### config.mk
export PLATFORM = asap7
export DESIGN_NAME = uart_cfg_ctrl
export DESIGN_NICKNAME = d
export VERILOG_FILES = /design/src/rtl/uart_cfg_pkg.sv /design/src/rtl/uart_cfg_timeout.sv /design/src/rtl/uart_cfg_ctrl.sv
export SDC_FILE = /design/constraint.sdc
export NUM_CORES = 1
export LEC_CHECK = 0
export BUFFER_PORTS_ARGS = -buffer_cell BUFx2_ASAP7_75t_R
export CAP_MARGIN = 30
export CORE_ASPECT_RATIO = 1.2
export CORE_MARGIN = 1
export CORE_UTILIZATION = 25
export CORNER = TC
export DETAILED_ROUTE_END_ITERATION = 10
export GPL_TIMING_DRIVEN = 1
export PLACE_DENSITY_LB_ADDON = 0.05
export SETUP_SLACK_MARGIN = 20.0
export SYNTH_ARGS = -nofsm -noshare
export SYNTH_HDL_FRONTEND = slang
export SYNTH_SLANG_ARGS = --single-unit
### constraint.sdc
# times in ps, capacitances in fF
create_clock -name sys_clk -period 540 [get_ports sys_clk]
set_input_delay 54 -clock sys_clk [delete_from_list [all_inputs] [get_ports sys_clk]]
set_output_delay 54 -clock sys_clk [all_outputs]
set_load 2 [all_outputs]
### src/rtl/uart_cfg_pkg.sv
// rtl/uart_cfg_pkg.sv - shared types and constants for the UART configuration sequencer
// Purpose: FSM state encoding, register map, reset defaults and small helpers
//          used by uart_cfg_ctrl and uart_cfg_timeout.
// Ports:   none (package).
package uart_cfg_pkg;

    typedef enum logic [2:0] {
        ST_IDLE = 3'd0,
        ST_ADDR = 3'd1,
        ST_DHI  = 3'd2,
        ST_DLO  = 3'd3,
        ST_CSUM = 3'd4,
        ST_EXEC = 3'd5,
        ST_RESP = 3'd6
    } state_e;

    localparam int unsigned NUM_REGS = 4;

    localparam logic [7:0] ADDR_A = 8'h00;
    localparam logic [7:0] ADDR_B = 8'h01;
    localparam logic [7:0] ADDR_C = 8'h02;
    localparam logic [7:0] ADDR_D = 8'h03;

    localparam logic [7:0]  CFG_A_RST = 8'h08;
    localparam logic [15:0] CFG_B_RST = 16'h0000;
    localparam logic [15:0] CFG_C_RST = 16'h0000;
    localparam logic [7:0]  CFG_D_RST = 8'h00;

    // Saturating 8-bit increment for the error counter.
    function automatic logic [7:0] sat_inc8(input logic [7:0] v);
        return (v == 8'hFF) ? v : v + 8'd1;
    endfunction

    // One-hot register select; all-zero for an address outside the map.
    function automatic logic [NUM_REGS-1:0] addr_onehot(input logic [7:0] a);
        logic [NUM_REGS-1:0] oh;
        oh = '0;
        if (a <= ADDR_D) begin
            oh[a[1:0]] = 1'b1;
        end
        return oh;
    endfunction

endpackage

### src/rtl/uart_cfg_timeout.sv
// rtl/uart_cfg_timeout.sv - loadable inter-byte timeout down-counter
// Purpose: reloads to LOAD_VAL on clear, counts down while enabled and flags
//          expiry in the cycle the count sits at zero with enable high.
// Ports:   clk_i, rst_i (sync, active-high), clr_i (reload), en_i (count),
//          expire_o (timeout reached).
module uart_cfg_timeout #(
    parameter int unsigned CW       = 16,
    parameter int unsigned LOAD_VAL = 49999
) (
    input  logic clk_i,
    input  logic rst_i,
    input  logic clr_i,
    input  logic en_i,
    output logic expire_o
);

    logic [CW-1:0] cnt_q;

    always_ff @(posedge clk_i) begin
        if (rst_i || clr_i) begin
            cnt_q <= CW'(LOAD_VAL);
        end else if (en_i && (cnt_q != '0)) begin
            cnt_q <= cnt_q - 1'b1;
        end
    end

    assign expire_o = en_i && (cnt_q == '0);

endmodule

### src/rtl/uart_cfg_ctrl.sv
// rtl/uart_cfg_ctrl.sv - UART command sequencer writing DDS configuration registers
// Purpose: frames HDR/ADDR/D_HI/D_LO[/CSUM] write packets from the UART byte
//          stream, updates one of four config registers, answers ACK/NAK.
// Build option: UART_CFG_CSUM_EN defined -> 5-byte packet with XOR checksum;
//               undefined -> 4-byte packet, only the address range is checked.
// Ports:   sys_clk, sys_rst (sync, active-high); rx_data/rx_done byte input;
//          tx_data/tx_valid/tx_ready response handshake; cfg_a..cfg_d register
//          outputs; cfg_upd one-hot write pulse; busy; err_cnt (saturating).
module uart_cfg_ctrl
    import uart_cfg_pkg::*;
#(
    parameter int unsigned TIMEOUT_CYC = 50000,
    parameter logic [7:0]  HDR_BYTE    = 8'hA5,
    parameter logic [7:0]  ACK_BYTE    = 8'h06,
    parameter logic [7:0]  NAK_BYTE    = 8'h15
) (
    input  logic        sys_clk,
    input  logic        sys_rst,
    input  logic [7:0]  rx_data,
    input  logic        rx_done,
    output logic [7:0]  tx_data,
    output logic        tx_valid,
    input  logic        tx_ready,
    output logic [7:0]  cfg_a,
    output logic [15:0] cfg_b,
    output logic [15:0] cfg_c,
    output logic [7:0]  cfg_d,
    output logic [3:0]  cfg_upd,
    output logic        busy,
    output logic [7:0]  err_cnt
);

    localparam int unsigned TO_CW = $clog2(TIMEOUT_CYC);

    state_e              state_q;
    logic [7:0]          addr_q;
    logic [7:0]          dhi_q;
    logic [7:0]          dlo_q;
    logic [NUM_REGS-1:0] upd_q;
    logic [7:0]          tx_data_q;
    logic                tx_valid_q;
    logic [7:0]          err_q;
    logic [7:0]          cfg_a_q;
    logic [15:0]         cfg_b_q;
    logic [15:0]         cfg_c_q;
    logic [7:0]          cfg_d_q;
`ifdef UART_CFG_CSUM_EN
    logic [7:0]          csum_q;
`endif

    logic                counting;
    logic                expire;
    logic [NUM_REGS-1:0] upd_d;

    // upd_d is evaluated on the last byte of the packet; a non-zero value
    // means the packet is accepted, so EXEC only has to look at upd_q.
    always_comb begin
        counting = 1'b0;
        upd_d    = addr_onehot(addr_q);
`ifdef UART_CFG_CSUM_EN
        counting = (state_q == ST_ADDR) || (state_q == ST_DHI) ||
                   (state_q == ST_DLO)  || (state_q == ST_CSUM);
        if (csum_q != rx_data) begin
            upd_d = '0;
        end
`else
        counting = (state_q == ST_ADDR) || (state_q == ST_DHI) ||
                   (state_q == ST_DLO);
`endif
    end

    uart_cfg_timeout #(
        .CW       (TO_CW),
        .LOAD_VAL (TIMEOUT_CYC - 1)
    ) u_timeout (
        .clk_i    (sys_clk),
        .rst_i    (sys_rst),
        .clr_i    (rx_done || !counting),
        .en_i     (counting && !rx_done),
        .expire_o (expire)
    );

    always_ff @(posedge sys_clk) begin
        if (sys_rst) begin
            state_q    <= ST_IDLE;
            addr_q     <= '0;
            dhi_q      <= '0;
            dlo_q      <= '0;
            upd_q      <= '0;
            tx_data_q  <= '0;
            tx_valid_q <= 1'b0;
            err_q      <= '0;
            cfg_a_q    <= CFG_A_RST;
            cfg_b_q    <= CFG_B_RST;
            cfg_c_q    <= CFG_C_RST;
            cfg_d_q    <= CFG_D_RST;
`ifdef UART_CFG_CSUM_EN
            csum_q     <= '0;
`endif
        end else begin
            case (state_q)
                ST_IDLE: begin
                    if (rx_done && (rx_data == HDR_BYTE)) begin
                        state_q <= ST_ADDR;
`ifdef UART_CFG_CSUM_EN
                        csum_q  <= rx_data;
`endif
                    end
                end
                ST_ADDR: begin
                    if (rx_done) begin
                        addr_q  <= rx_data;
                        state_q <= ST_DHI;
`ifdef UART_CFG_CSUM_EN
                        csum_q  <= csum_q ^ rx_data;
`endif
                    end else if (expire) begin
                        err_q   <= sat_inc8(err_q);
                        state_q <= ST_IDLE;
                    end
                end
                ST_DHI: begin
                    if (rx_done) begin
                        dhi_q   <= rx_data;
                        state_q <= ST_DLO;
`ifdef UART_CFG_CSUM_EN
                        csum_q  <= csum_q ^ rx_data;
`endif
                    end else if (expire) begin
                        err_q   <= sat_inc8(err_q);
                        state_q <= ST_IDLE;
                    end
                end
                ST_DLO: begin
                    if (rx_done) begin
                        dlo_q   <= rx_data;
`ifdef UART_CFG_CSUM_EN
                        csum_q  <= csum_q ^ rx_data;
                        state_q <= ST_CSUM;
`else
                        upd_q   <= upd_d;
                        state_q <= ST_EXEC;
`endif
                    end else if (expire) begin
                        err_q   <= sat_inc8(err_q);
                        state_q <= ST_IDLE;
                    end
                end
`ifdef UART_CFG_CSUM_EN
                ST_CSUM: begin
                    if (rx_done) begin
                        upd_q   <= upd_d;
                        state_q <= ST_EXEC;
                    end else if (expire) begin
                        err_q   <= sat_inc8(err_q);
                        state_q <= ST_IDLE;
                    end
                end
`endif
                ST_EXEC: begin
                    // Register write lands on the edge that ends the upd pulse.
                    upd_q      <= '0;
                    tx_valid_q <= 1'b1;
                    state_q    <= ST_RESP;
                    if (upd_q != '0) begin
                        tx_data_q <= ACK_BYTE;
                        if (upd_q[0]) cfg_a_q <= dlo_q;
                        if (upd_q[1]) cfg_b_q <= {dhi_q, dlo_q};
                        if (upd_q[2]) cfg_c_q <= {dhi_q, dlo_q};
                        if (upd_q[3]) cfg_d_q <= dlo_q;
                    end else begin
                        tx_data_q <= NAK_BYTE;
                        err_q     <= sat_inc8(err_q);
                    end
                end
                ST_RESP: begin
                    if (tx_ready) begin
                        tx_valid_q <= 1'b0;
                        state_q    <= ST_IDLE;
                    end
                end
                default: begin
                    state_q <= ST_IDLE;
                end
            endcase
        end
    end

    assign tx_data  = tx_data_q;
    assign tx_valid = tx_valid_q;
    assign cfg_a    = cfg_a_q;
    assign cfg_b    = cfg_b_q;
    assign cfg_c    = cfg_c_q;
    assign cfg_d    = cfg_d_q;
    assign cfg_upd  = upd_q;
    assign busy     = (state_q != ST_IDLE);
    assign err_cnt  = err_q;

endmodule

### Word-level counts from Yosys, hierarchy flattened

Index checks and enable logic that the tools add are counted.

* bits in registers: 112
* input port bits: 12
* output and inout port bits: 70
* word-level logic and storage cells: 82

* $add $sub $neg: 2
* order comparisons: 3
* equality and inequality tests: 13
* mux-type cells: 20
* reduce and logical (&&, ||, !) cells: 31

Operators by type and width (count)
* 2-to-1 mux 8 bit: 4
* 2-to-1 mux 3 bit: 6
* case mux 3 bit (6 select lines): 1
* equality test 8 bit (second input constant): 2
* zero test 16 bit: 1
* case mux 8 bit (2 select lines): 1
* nonzero test 16 bit: 1
* subtractor 16 x 1 -> 16 bit (second input constant): 1
* AND reduction 2 bit: 6
* AND reduction 3 bit: 4
* != test 2 bit (second input constant): 5
* adder 8 x 1 -> 8 bit (second input constant): 1
* less-or-equal comparator 8 x 2 -> 1 bit (second input constant): 1
* 2-to-1 mux 4 bit: 2
* case mux 4 bit (2 select lines): 1
* equality test 3 x 2 -> 1 bit (second input constant): 2
* equality test 3 bit (second input constant): 2
* nonzero test 2 bit: 3
* logical AND 1 bit: 5
* 2-to-1 mux 5 bit: 1
* logical OR 1 bit: 4
* AND reduction 4 bit: 1
* nonzero test 4 bit: 1
* equality test 3 x 1 -> 1 bit (second input constant): 1
* other kinds (10): 12

### Depth between registers and ports, before layout

Gate-level depths: netlist of the first run.

* depth in word-level cells: 8
* gate-level depth with buffers: 7

### Cells and area by module

A second synthesis of the first run with hierarchy kept.

* cell total of the unflattened synthesis: 552
* area total of the unflattened synthesis: 72.200 um^2

By module, submodules not included
* uart_cfg_ctrl: instances 1, cells an instance 445, area an instance 58.189 um^2, seq. area each 26.536 um^2
* uart_cfg_timeout: instances 1, cells an instance 107, area an instance 14.011 um^2, seq. area each 4.666 um^2

### Worst setup path after synthesis of the first run

No wires, ideal clock.

* path kind: reg2reg
* start point: reg state_q[0]
* end point: reg cfg_b_q[7], in the netlist cfg_b[7]
* library setup time: 20.1 ps
* data arrival time: 250.5 ps
* path slack: 269.4 ps
* cell stages (with the launch flop): 8
* period minus slack after synthesis: 270.6 ps
* path through: DFFHQNx1 > INVx2 > AND3x1 > BUFx4f > BUFx6f > NAND2x1 > BUFx2 > OA211x2

* cells in the longest elaborated chain, start to end: 2

Ends and longest elaborated chain
* start: declaration: line uart_cfg_ctrl.sv:35 `state_e state_q;`
* start signal: assignment: line uart_cfg_ctrl.sv:85 `state_q <= ST_IDLE;`
* start signal: assignment: line uart_cfg_ctrl.sv:104 `state_q <= ST_ADDR;`
* start signal: assignment: line uart_cfg_ctrl.sv:113 `state_q <= ST_DHI;`
* equality test 3 bit: line uart_cfg_ctrl.sv:101 `case (state_q)`
* AND reduction 3 bit (no line)
* end signal: assignment: line uart_cfg_ctrl.sv:168 `if (upd_q[1]) cfg_b_q <= {dhi_q, dlo_q};`
* end: declaration: line uart_cfg_ctrl.sv:44 `logic [15:0] cfg_b_q;`

Every way passes these cells.
A chain may end at the register's enable or synchronous reset.

### Final worst setup path of the first run

* start point: reg state_q[2]
* end point: reg cfg_c_q[1], in the netlist cfg_c[1]

* cells in the longest elaborated chain, start to end: 2

Ends and longest elaborated chain
* equality test 3 bit: line uart_cfg_ctrl.sv:101
* AND reduction 3 bit (no line)
* end signal: assignment: line uart_cfg_ctrl.sv:169 `if (upd_q[2]) cfg_c_q <= {dhi_q, dlo_q};`
* end: declaration: line uart_cfg_ctrl.sv:45 `logic [15:0] cfg_c_q;`

Every way passes these cells.

==> results of run 1 <==
[metal layers]
layer / vias to the layer above / share of wire / track usage
M1: 1919 / - / -
M2: 2631 / 0.42 / 0.1231
M3: 184 / 0.49 / 0.1105
M4: 58 / 0.046 / 0.01417
M5: 0 / 0.042 / 0.02156
M6: 0 / 0 / 0
M7: - / 0 / 0
[state kept, by name, indices dropped and copies added (netlist names)]
register	flops
addr_q	8
cfg_a	8
cfg_b	16
cfg_c	16
cfg_d	8
cfg_upd	4
dhi_q	8
dlo_q	8
err_cnt	8
state_q	3
tx_data	3
tx_valid	1
u_timeout.cnt_q	16
[stage by stage]
step | util | setup slack (ps) | instance area (µm²) | hold slack (ps)
floorplan | - | 269.4 | 68.83 | 50.47
global placement | 0.2830 | 183.0 | 75.99 | 52.58
detailed placement | 0.2830 | 180.3 | 75.99 | 53.16
CTS | 0.2932 | 178.2 | 78.72 | 15.21
global route | 0.2932 | 159.6 | 78.72 | 12.02
finish | 0.2932 | 183.5 | 78.72 | 17.19
[Yosys cell counts, types with 2 or more instances]
cell type  number
AND3x1         15
BUFx6f          2
AO21x1         56
NAND2x1        39
OR3x1           9
OAI21x1         3
XOR2x2          4
OA211x2        75
AND4x2          8
OA33x2          4
NAND3x1         3
OA21x2          9
AND4x1          8
NOR2x1         18
BUFx2          31
OR5x1           2
DFFHQNx1      107
XNOR2x2         6
INVx1          96
AND2x2         10
OR2x2           6
OR4x1           6
AND5x1          4
[power breakdown]
group | internal, mW | leakage [nW] | switching [mW]
Combinational | 0.00182 | 52.3 | 0.00565
Sequential | 0.232 | 23.3 | 0.0000359
Clock | 0.0751 | 3.12 | 0.0862
[kinds of logic after synthesis]
kind of cell           after synthesis
XOR/XNOR                            10
other                                1
AND/OR/NAND/NOR                    131
buffers and inverters              131
flip-flops                         107
AO/OA/AOI/OAI                      151
[layout by cell type (no fill, tap or decap), types with 6 or more instances in the layout]
| cell type | n |
|---|---|
| AND2x2 | 10 |
| AND3x1 | 15 |
| AND4x1 | 8 |
| AND4x2 | 8 |
| AO21x1 | 56 |
| BUFx2 | 77 |
| BUFx4 | 9 |
| DFFHQNx1 | 107 |
| INVx1 | 95 |
| NAND2x1 | 39 |
| NOR2x1 | 18 |
| OA211x2 | 75 |
| OA21x2 | 9 |
| OR2x2 | 6 |
| OR3x1 | 9 |
| OR4x1 | 6 |
| XNOR2x2 | 6 |
[layout make-up]
class,instances,area [µm²]
well taps,132,3.849
fillers,1257,189.8
clock inverters,4,0.8165
multi-input cells,292,30.53
inverters,97,4.272
flip-flops and latches,107,31.20
repair buffers,81,5.963
tie cells,4,0.1750
clock buffers,12,1.910
[critical path, delay by kind of cell, from the launching register on]
kind | cells | cell delay [ps]
AOI/OAI and AO/OA | 1 | 55
and+or+nand+nor | 2 | 160
buffers and inverters | 1 | 37
DFF | 1 | 93
[worst max path at each step]
| stage | from | end | slack, ps | cells past startpoint |
|---|---|---|---|---|
| 6_report | state_q[2] | cfg_c[1] | 184 | 4 |
| 3_5_place_dp | state_q[2] | cfg_c[3] | 180 | 4 |
| 5_1_grt | state_q[2] | cfg_c[1] | 160 | 4 |
| 4_1_cts | state_q[2] | err_cnt[6] | 178 | 5 |
| 2_1_floorplan | state_q[0] | cfg_b[7] | 269 | 7 |
| 3_3_place_gp | state_q[2] | cfg_c[11] | 183 | 4 |
==> impl_metrics.yaml, run 1 <==
run_status:
  status: "completed"
timing:
  rsz0062_at_grt: "false"
  hold_violations: 0
  drv_slew: 0
  fin_crit_sh: 0.6602
  worst_slew_pin_slew_ps: 150.4
  max_clock_freq_mhz: 2805
  fin_skew_ps: 6.874
  tns_ps: 0
  fin_crit_ps: 356.5
  finalSetupViolCount: 0
  slew_headroom: 0.5300
synthesis:
  synth-seq-cells: 107
  ys_async_sr_fraction: 0
  synth_ff_type: "DFFHQNx1"
  syn_area_um2: 68.70
  synth_comb_area_leader: "compound AO/OA/AOI/OAI gates"
  synth_simple_gate_area_frac: 0.1831
  synth_top_area_cell: "DFFHQNx1"
  synth_xor_area_frac: 0.02334
  synth_compound_area_frac: 0.2379
  seq_area_frac_synth: 0.4542
  yosys.area_share.adder: 0
  yosys_warnings: 1
  ys_top_cells_by_area: "DFFHQNx1 45%, OA211x2 13%, AO21x1 7.1%"
  synthCells: 531
  yosysTopAreaCellShare: 0.4542
  avgSynthCellArea_um2: 0.1294
  synth_cell_types: 33
floorplanning:
  die_w_um: 17.13
  dieArea_um2: 345.3
  rows: 66
  core_um2: 268.5
  fp.dieH_um: 20.16
  start_util: 0.2559
  io_pins: 82
setup_path:
  max_stage_delay_ps: 93
  r2r_end: "cfg_c[1]"
  crit_path_start_kind: "flop"
  path_cells: "INVx1 > AND3x1 > NAND2x1 > OA211x2"
  critPathArrivalTime_ps: 422
  path_class: "flop to flop"
  path_max_fanout: 18
  r2r_slack_ps: 184
  required_ps: 606
  reg2reg_from: "state_q[2]"
  reg2regPathDepth: 4
  cp-end-kind: "flop"
  crit_slowest_cell: "DFFHQNx1"
grt:
  grt_pass1_wl_um: 2413
  gr-usage-all-layers: 0.05524
  overflow: 0
  grt_max_degree: 48
  grt_pass1_vias: 4441
final_layout:
  finalNetCount: 604
  instances_no_fill: 729
  antennaDiodeCount: 0
  syn_to_final_growth_pct: 14.58
  drive_above_1_share: 0.3786
place:
  dpl.hpwl_um: 1122
  port_buffers: 77
  dpl.cell_count: 713
  place.gp.congestion: 0.5108
route:
  wl_per_cell_um: 2.169
  wl_m3_um: 776
  drt_iter0_drc: 137
  vias: 4792
  via_per_inst: 6.573
  wl_m2_um: 665
  drt-total-wl_um: 1581
  post-route-drc-count: 0
  dr_wl_m4_um: 72
  ant_nets: 0
  drt_pre_antenna_iters: 4
worst_hold_path:
  min_path_cells: 2
  worstHoldStart: "rx_data[6]"
  min_path_type: "input port to flop"
  hold_path_end: "dhi_q[6]"
cts:
  clock_path_buffers: 2
  cts_resized: 0
  hold_buffers: 0
  cts-root-buf: "BUFx4"
  clk_pin_slew_ps: 36
  cts_setup_buffers: 0
  tritoncts: "done"
  numClockSinks: 107
  worstSkewPairLatency_ps: 70
  cts_buffers: 9
  h-tree-depth: 3
pwr:
  p_per_area_mw_per_mm2: 5097
  vdd_drop_max_mv: 1.192
  power_uw: 401.2
  p_leak_nw: 78.74
run:
  max_cap_viol_count: 0
Power figures use the tool's default switching activity.
==> run 2, diff against run 1 <==
- clock period: 540 -> 320 ps (I/O delays scaled with it)
==> run 2 against run 1 <==
Die area unchanged. Final cell count rose by 2.1%. Non-clock buffer count increased by 17. Flip-flop and latch count did not move. Sequential share of layout area shrank 0.49 points. Largest cell class unchanged. Worst hold slack got worse by 8.6 ps.
==> impl_metrics.yaml, run 2 (synthesis gave the netlist of run 1 again) <==
run_status:
  status: "completed"
floorplanning:
  fp.dieH_um: 20.16
  io_pins: 82
  dieArea_um2: 345.3
  core_um2: 268.5
  die_w_um: 17.13
  start_util: 0.2559
  rows: 66
final_layout:
  drive_above_1_share: 0.3987
  layout_common_cells: "106 x DFFHQNx1, 95 x INVx1, 86 x BUFx2, 75 x OA211x2, 56 x AO21x1"
  syn_to_final_growth_pct: 16.07
  nFillCells: 1269
  layout_commonest_cell: "DFFHQNx1"
  finalNetCount: 621
  antennaDiodeCount: 0
grt:
  grt_max_degree: 65
  grt_pass1_wl_um: 2414
  overflow: 0
  gr-usage-all-layers: 0.05557
  grt_pass1_vias: 4487
run:
  max_cap_viol_count: 0
timing:
  finalSetupViolCount: 0
  drv_slew: 0
  slew_headroom: 0.5943
  hold_violations: 0
  max_clock_freq_mhz: 3484
  fin_skew_ps: 5.961
  hold_ws_ps: 8.583
  fin_crit_ps: 287.1
  rsz0062_at_grt: "false"
  worst_slew_pin_slew_ps: 129.8
  fin_crit_sh: 0.8970
  tns_ps: 0
setup_path:
  required_ps: 374
  crit_path_start_kind: "flop"
  cp-end-kind: "flop"
  critPathArrivalTime_ps: 341
  path_class: "flop to flop"
  path_max_fanout: 6
cts:
  numClockSinks: 107
  tritoncts: "done"
  cts-root-buf: "BUFx4"
  h-tree-depth: 3
  clk_pin_slew_ps: 32
  clock_path_buffers: 2
  cts_buffers: 9
  worstSkewPairLatency_ps: 70
place:
  dpl.hpwl_um: 1100
  place.gp.congestion: 0.5105
  port_buffers: 77
route:
  drt-total-wl_um: 1586
  drt_iter0_drc: 123
  post-route-drc-count: 0
  via_per_inst: 6.440
  wl_per_cell_um: 2.132
  drt_pre_antenna_iters: 3
  vias: 4791
  ant_nets: 0
pwr:
  vdd_drop_max_mv: 2.018
  p_leak_nw: 81.30
  p_per_area_mw_per_mm2: 8372
worst_hold_path:
  min_path_type: "input port to flop"
[run 2: what timing repair did]
item                       in CTS  in global routing
hold endpoints to repair       24                  0
hold buffers                    9                  0
setup endpoints to repair       0                 33
resized for setup               0                  3
setup buffers                   0                  1
[run 2: area by class of cell]
type / instances / area [µm²] / share of cell area
Tie cell: 4 / 0.1750 / 0.002194
Timing Repair Buffer: 98 / 7.494 / 0.09398
Clock buffer: 13 / 1.968 / 0.02468
Sequential cell: 107 / 31.22 / 0.3915
Multi-Input combinational cell: 292 / 30.65 / 0.3843
Clock inverter: 1 / 0.1166 / 0.001463
Inverter: 97 / 4.272 / 0.05357
Tap cell: 132 / 3.849 / 0.04827
[run 2: stage by stage]
step	instance area, µm²	cells	total power, mW	worst slack [ps]	utilization
floorplan	68.83	534	0.4190	49.40	-
global placement	76.78	720	0.4237	32.40	0.2860
detailed placement	76.78	720	0.4236	30.20	0.2860
CTS	79.52	743	0.6727	23.68	0.2962
global route	79.74	744	0.6833	21.69	0.2970
finish	79.74	744	0.6676	32.94	0.2970
[run 2: final timing paths]
check                      startpoint  cells after the start  slack, ps             endpoint
hold reg to reg   u_timeout.cnt_q[15]                      1         52  u_timeout.cnt_q[15]
setup / recovery   u_timeout.cnt_q[4]                      5         33           err_cnt[6]
setup reg to reg   u_timeout.cnt_q[4]                      5         33           err_cnt[6]
hold / removal               tx_ready                      4          9           state_q[1]
[run 2: worst max-delay path, stage by stage, from the launching register on]
cell and delay [ps]:
DFFHQNx1 69, AND4x2 51, AND4x2 50, NOR2x1 26, OR5x1 55, AOI221x1 17
[run 2: per-layer routing]
metal | track usage | vias up | wire, µm
M2 | 0.1244 | 2602 | 674
M5 | 0.02144 | 0 | 66
M1 | - | 1951 | -
M6 | 0 | 0 | 0
M7 | 0 | - | 0
M4 | 0.01551 | 64 | 77
M3 | 0.1098 | 174 | 768
[run 2: report_power, final]
group          switching (mW)  internal (mW)
clock                   0.137          0.124
sequential          0.0000601          0.392
combinational          0.0100        0.00491
